### src/rtl/imm_gen_stage.sv
// imm_gen_stage: RISC-V immediate decode behind a valid/ready output register plus one skid entry,
// with a saturating debug count of accepted unknown opcodes.
module imm_gen_stage #(
    parameter int XLEN         = 64,
    parameter bit BYTE_OFFSETS = 1'b1,
    parameter int CNT_W        = 8
) (
    input  logic             clk,
    input  logic             reset,
    input  logic             in_valid,
    output logic             in_ready,
    input  logic [31:0]      in_inst,
    input  logic             flush,
    output logic             out_valid,
    input  logic             out_ready,
    output logic [XLEN-1:0]  out_imm,
    output logic [2:0]       out_fmt,
    output logic             out_illegal,
    input  logic             clear_count,
    output logic [CNT_W-1:0] unk_count
);
    localparam logic [2:0] FMT_NONE = 3'd0;
    localparam logic [2:0] FMT_I    = 3'd1;
    localparam logic [2:0] FMT_S    = 3'd2;
    localparam logic [2:0] FMT_B    = 3'd3;
    localparam logic [2:0] FMT_U    = 3'd4;
    localparam logic [2:0] FMT_J    = 3'd5;

    logic signed [31:0] raw, adj;
    logic [XLEN-1:0]    dec_imm;
    logic [2:0]         dec_fmt;
    logic               dec_ill;
    logic               acc, load;

    logic             out_v_q, out_v_d, out_ill_q, out_ill_d;
    logic [XLEN-1:0]  out_imm_q, out_imm_d;
    logic [2:0]       out_fmt_q, out_fmt_d;
    logic             sk_v_q, sk_v_d, sk_ill_q, sk_ill_d;
    logic [XLEN-1:0]  sk_imm_q, sk_imm_d;
    logic [2:0]       sk_fmt_q, sk_fmt_d;
    logic [CNT_W-1:0] cnt_q, cnt_d;

    always_comb begin
        raw     = '0;
        dec_fmt = FMT_NONE;
        dec_ill = 1'b0;
        case (in_inst[6:0])
            7'b0010011, 7'b0000011, 7'b1100111, 7'b0011011: begin
                dec_fmt = FMT_I;
                raw     = {{20{in_inst[31]}}, in_inst[31:20]};
            end
            7'b0100011: begin
                dec_fmt = FMT_S;
                raw     = {{20{in_inst[31]}}, in_inst[31:25], in_inst[11:7]};
            end
            7'b1100011: begin
                dec_fmt = FMT_B;
                raw     = {{19{in_inst[31]}}, in_inst[31], in_inst[7], in_inst[30:25], in_inst[11:8], 1'b0};
            end
            7'b0110111, 7'b0010111: begin
                dec_fmt = FMT_U;
                raw     = {in_inst[31:12], 12'b0};
            end
            7'b1101111: begin
                dec_fmt = FMT_J;
                raw     = {{11{in_inst[31]}}, in_inst[31], in_inst[19:12], in_inst[20], in_inst[30:21], 1'b0};
            end
            7'b0110011, 7'b0111011: dec_ill = 1'b0;
            default: dec_ill = 1'b1;
        endcase
    end

    // halfword-count mode only rescales the branch/jump offsets
    assign adj     = (!BYTE_OFFSETS && (dec_fmt == FMT_B || dec_fmt == FMT_J)) ? raw >>> 1 : raw;
    assign dec_imm = XLEN'(adj);

    assign in_ready = !sk_v_q;
    assign acc      = in_valid && in_ready;
    assign load     = !out_v_q || out_ready;

    always_comb begin
        out_v_d   = out_v_q;
        out_imm_d = out_imm_q;
        out_fmt_d = out_fmt_q;
        out_ill_d = out_ill_q;
        sk_v_d    = sk_v_q;
        sk_imm_d  = sk_imm_q;
        sk_fmt_d  = sk_fmt_q;
        sk_ill_d  = sk_ill_q;
        if (flush) begin
            out_v_d = 1'b0;
            sk_v_d  = 1'b0;
        end else if (load && sk_v_q) begin
            out_v_d   = 1'b1;
            out_imm_d = sk_imm_q;
            out_fmt_d = sk_fmt_q;
            out_ill_d = sk_ill_q;
            sk_v_d    = 1'b0;
        end else if (load) begin
            out_v_d = acc;
            if (acc) begin
                out_imm_d = dec_imm;
                out_fmt_d = dec_fmt;
                out_ill_d = dec_ill;
            end
        end else if (acc) begin
            sk_v_d   = 1'b1;
            sk_imm_d = dec_imm;
            sk_fmt_d = dec_fmt;
            sk_ill_d = dec_ill;
        end
        cnt_d = clear_count ? '0 : (acc && dec_ill && !(&cnt_q)) ? cnt_q + CNT_W'(1) : cnt_q;
    end

    always_ff @(posedge clk or posedge reset) begin
        if (reset) begin
            out_v_q   <= 1'b0;
            out_imm_q <= '0;
            out_fmt_q <= FMT_NONE;
            out_ill_q <= 1'b0;
            sk_v_q    <= 1'b0;
            sk_imm_q  <= '0;
            sk_fmt_q  <= FMT_NONE;
            sk_ill_q  <= 1'b0;
            cnt_q     <= '0;
        end else begin
            out_v_q   <= out_v_d;
            out_imm_q <= out_imm_d;
            out_fmt_q <= out_fmt_d;
            out_ill_q <= out_ill_d;
            sk_v_q    <= sk_v_d;
            sk_imm_q  <= sk_imm_d;
            sk_fmt_q  <= sk_fmt_d;
            sk_ill_q  <= sk_ill_d;
            cnt_q     <= cnt_d;
        end
    end

    assign out_valid   = out_v_q;
    assign out_imm     = out_imm_q;
    assign out_fmt     = out_fmt_q;
    assign out_illegal = out_ill_q;
    assign unk_count   = cnt_q;
endmodule

### config.mk
export PLATFORM = asap7
export DESIGN_NAME = imm_gen_stage
export DESIGN_NICKNAME = d
export VERILOG_FILES = /design/src/rtl/imm_gen_stage.sv
export SDC_FILE = /design/constraint.sdc
export NUM_CORES = 1
export LEC_CHECK = 0
export BUFFER_PORTS_ARGS = -buffer_cell BUFx2_ASAP7_75t_R
export CORE_MARGIN = 1
export CORE_UTILIZATION = 30
export CORNER = WC
export DETAILED_ROUTE_END_ITERATION = 8
export HOLD_SLACK_MARGIN = 12.0
export PLACE_DENSITY = 0.57
export SYNTH_ARGS = -nofsm -noshare
export SYNTH_HDL_FRONTEND = slang
export SYNTH_SLANG_ARGS = --single-unit
### constraint.sdc
# times in ps, capacitances in fF
create_clock -name clk -period 440 [get_ports clk]
set_clock_uncertainty 15 [all_clocks]
set_input_delay 88 -clock clk [delete_from_list [all_inputs] [get_ports clk]]
set_output_delay 88 -clock clk [all_outputs]
set_load 1 [all_outputs]
==> results.txt <==
The flow ran to the end, and the final reports show no timing, DRC or antenna violations. For this design the top-level I/O count stands at 116. The residual antenna-violating net count after detailed routing is 0. Fill cells in the final layout number 1123. The number of buffers added by the clock tree synthesis step is 9. The peak supply drop is 1.588 mV. The number of cells produced by synthesis came out at 488. The routed wire length is 1659 um. The data arrival time of the worst path is 466 ps. The hold violation total from the final report is 0.

The final worst-path cycle share came out at 94.96%. The endpoint type of the worst setup path is a flop. The post-route setup TNS came out at 0 ps.

By count the netlist is led by 82 x DFFASRHQNx1_ASAP7_75t_R, 69 x INVx1_ASAP7_75t_R, 54 x BUFx2_ASAP7_75t_R. The headroom to the max-slew limit is 46.11%. The final setup violation count is 0. The mean post-synth cell area came out at 0.1426 sq um. Prior to clock tree synthesis, the placed netlist has a worst setup slack of 17.55 ps.

The final route contains 5280 vias. In the global route stage, overall resource usage came out at 6.740%. The worst hold path belongs to the class input port to flop. TritonCTS built the clock tree.

The library cell with the largest summed area after synthesis is DFFASRHQNx1_ASAP7_75t_R. Cells with a size suffix above 1 make up 35.59% of the layout. The sequential cells in the finished layout cover a total of 31.08 sq um. The pin count of the biggest net entering global routing came out at 45. The worst register-to-register path has a setup slack of 22 ps. By startpoint and endpoint, the worst setup path is classified as flop to flop. The leakage power summed over all cells is 906.7 nW. The first global-routing pass estimated 2596 um of wire.

The power density over the cells came out at 4570 nW/um^2. Setup repair after global routing left no endpoint under its margin. Across all setup checks in the final design, the least slack found is 22.16 ps. Dividing the detail-routed wire length by the instance count gives 2.095 um. The worst path needs 417.8 ps of the cycle, external delays included. At the pin with the least slew margin, the transition time is 172.4 ps.

In this run the vertical extent of the chip is 17.23 um. The fraction of registers with async set/reset is 100.0%. The full die area is 296.9 sq um.

The number of placement rows came out at 56. The kind of start point of the critical path is a flop. The sequential share of the synthesized area came out at 44.67%.

The max-cap violation count came out at 0. The share of synthesized area in the top cell type comes to 44.67%. The placement-stage cell area is 82.97 sq um.

The number of buffers between clock root and the deepest sink is 2. In the post-synthesis netlist, the biggest area contributors are DFFASRHQNx1_ASAP7_75t_R 45%, BUFx2_ASAP7_75t_R 5.7%, AO21x1_ASAP7_75t_R 5.3%. The number of buffers added on ports came out at 115. The maximum frequency from static timing analysis is 2.393 GHz. The CTS root buffer is BUFx4_ASAP7_75t_R. The initial utilization of the core area, before any placement, comes to 30.33%.

The detailed-routing iteration count for the pre-antenna-repair pass came out at 3. The data required time of the critical path is 488 ps. The clock-pin slew on the worst setup and hold paths came out at 37 ps.

The detail-routed via count per cell came out at 6.667. The area added between synthesis and finish came out at 22.71%. The final total power came out at 390.3 uW. The final number of max-transition violations came out at 0.

The final cell area excluding filler cells is 85.40 sq um. Among all flip-flop cells after synthesis, the most frequent one is DFFASRHQNx1_ASAP7_75t_R. Clock latency on the worst-skew pair, taken at its later pin, is 94 ps. The count of yosys warnings during synthesis came out at 1. The number of global-route vias before repair is 4983. The number of clock sinks is 82. The global placement routability congestion came out at 0.5334. The width of the die is 17.23 um. The half-perimeter wire length after placement came out at 1214 um. The area of the core region came out at 229.4 sq um. The maximum level of the CTS H-tree is 3. The combined area of all synthesized cells is 69.59 sq um. In the final layout, the multi-input gates occupy 30.11 sq um. The synthesized netlist contains 35 unique library cells. Summed over all layers, the global routing overflow is 0.

The number of antenna diodes in the final layout is 0. The synthesized flop and latch total came out at 82. The library cell with the highest instance count after synthesis is DFFASRHQNx1_ASAP7_75t_R.

The final layout contains 713 nets. The number of DRC violations after detailed-routing iteration 0 is 96. After detailed routing, the number of remaining DRC violations is 0. The maximum fanout along the worst path came out at 19.
flip-flops by register name, indices dropped and copies added, names as in the netlist:
| register | flops |
|---|---|
| out_imm | 32 |
| sk_imm_q | 32 |
| unk_count | 8 |
| out_fmt | 3 |
| sk_fmt_q | 3 |
| out_illegal | 1 |
| out_valid | 1 |
| sk_ill_q | 1 |
| sk_v_q | 1 |
repair_timing:
item                       CTS  global route
gates cloned                 0             0
setup endpoints to repair   33            33
resized for setup            2             1
hold buffers                 7             1
setup buffers                0             1
hold endpoints to repair     7             9
kinds of logic after synthesis:
family / after synthesis / share of synthesized area, %
DFF: 82 / 44.67
and+or+nand+nor: 97 / 12.72
AOI/OAI and AO/OA: 172 / 30.55
buffers and inverters: 136 / 12.01
other: 1 / 0.06285
final cells by class:
class,instances,area share [%]
tie cells,82,4.200
well taps,112,3.824
inverters,71,3.722
multi-input cells,269,35.26
flip-flops and latches,82,36.40
clock buffers,13,1.690
repair buffers,160,14.60
clock inverters,3,0.3073
stage by stage:
| step | utilization, % | std cells | hold slack, ps |
|---|---|---|---|
| 2_1_floorplan | - | 569 | 61.94 |
| 3_3_place_gp | 36.17 | 767 | 67.84 |
| 3_5_place_dp | 36.17 | 767 | 68.63 |
| 4_1_cts | 37.14 | 790 | 12.16 |
| 5_1_grt | 37.22 | 792 | 13.69 |
| 6_report | 37.22 | 792 | 18.87 |
placed cells by master, fill, tap and decap left out, types with 2 or more instances in the layout:
cell type / count
AOI221x1_ASAP7_75t_R: 11
OR2x2_ASAP7_75t_R: 3
BUFx3_ASAP7_75t_R: 6
INVx2_ASAP7_75t_R: 2
AO22x1_ASAP7_75t_R: 2
DFFASRHQNx1_ASAP7_75t_R: 82
OA21x2_ASAP7_75t_R: 27
OR3x1_ASAP7_75t_R: 12
AO221x1_ASAP7_75t_R: 4
AOI211x1_ASAP7_75t_R: 13
INVx3_ASAP7_75t_R: 2
OAI21x1_ASAP7_75t_R: 12
OA211x2_ASAP7_75t_R: 14
BUFx4_ASAP7_75t_R: 9
AND3x1_ASAP7_75t_R: 26
NOR2x1_ASAP7_75t_R: 8
OAI22x1_ASAP7_75t_R: 21
BUFx2_ASAP7_75t_R: 145
BUFx5_ASAP7_75t_R: 3
AND5x1_ASAP7_75t_R: 2
OR4x1_ASAP7_75t_R: 4
AOI22x1_ASAP7_75t_R: 4
INVx1_ASAP7_75t_R: 68
AO21x1_ASAP7_75t_R: 42
AND2x2_ASAP7_75t_R: 14
NAND2x1_ASAP7_75t_R: 22
AOI21x1_ASAP7_75t_R: 20
BUFx6f_ASAP7_75t_R: 8
TIEHIx1_ASAP7_75t_R: 82
AND4x1_ASAP7_75t_R: 2
layer usage:
metal	GRT usage [%]	part of all wire [%]	up-vias	wire (um)
M1	-	-	1939	-
M6	0	0	0	0
M2	15.55	40	2947	661
M3	12.83	46	326	770
M4	2.131	9.5	68	158
M5	2.652	4.1	0	68
M7	0	0	-	0
worst max-delay path, stage by stage, from the launching register on:
cell	delay, ps
DFFASRHQNx1_ASAP7_75t_R	104
BUFx2_ASAP7_75t_R	51
AND2x2_ASAP7_75t_R	41
AND3x1_ASAP7_75t_R	29
BUFx5_ASAP7_75t_R	51
OA211x2_ASAP7_75t_R	70
AOI21x1_ASAP7_75t_R	20
report_power, final:
| group | switching (mW) | total, mW | internal (mW) |
|---|---|---|---|
| clock | 0.0598 | 0.108 | 0.0485 |
| combinational | 0.0512 | 0.102 | 0.0498 |
| sequential | 0.0166 | 0.180 | 0.163 |
| total | 0.128 | 0.390 | 0.262 |
path summary, 6_finish.rpt:
| path | from | endpoint | cells past startpoint |
|---|---|---|---|
| hold / removal | clear_count | unk_count[7]$_DFFE_PP0P_ | 3 |
| min in group asynchronous | reset | sk_imm_q[23]$_DFFE_PP0P_ | 3 |
| setup reg to reg | sk_v_q$_DFFE_PP0P_ | sk_imm_q[18]$_DFFE_PP0P_ | 6 |
| hold reg to reg | out_imm[17]$_DFFE_PP0P_ | out_imm[17]$_DFFE_PP0P_ | 1 |
| max in group asynchronous | reset | out_imm[29]$_DFFE_PP0P_ | 4 |
| setup / recovery | sk_v_q$_DFFE_PP0P_ | sk_imm_q[18]$_DFFE_PP0P_ | 6 |
Power figures use the tool's default switching activity.
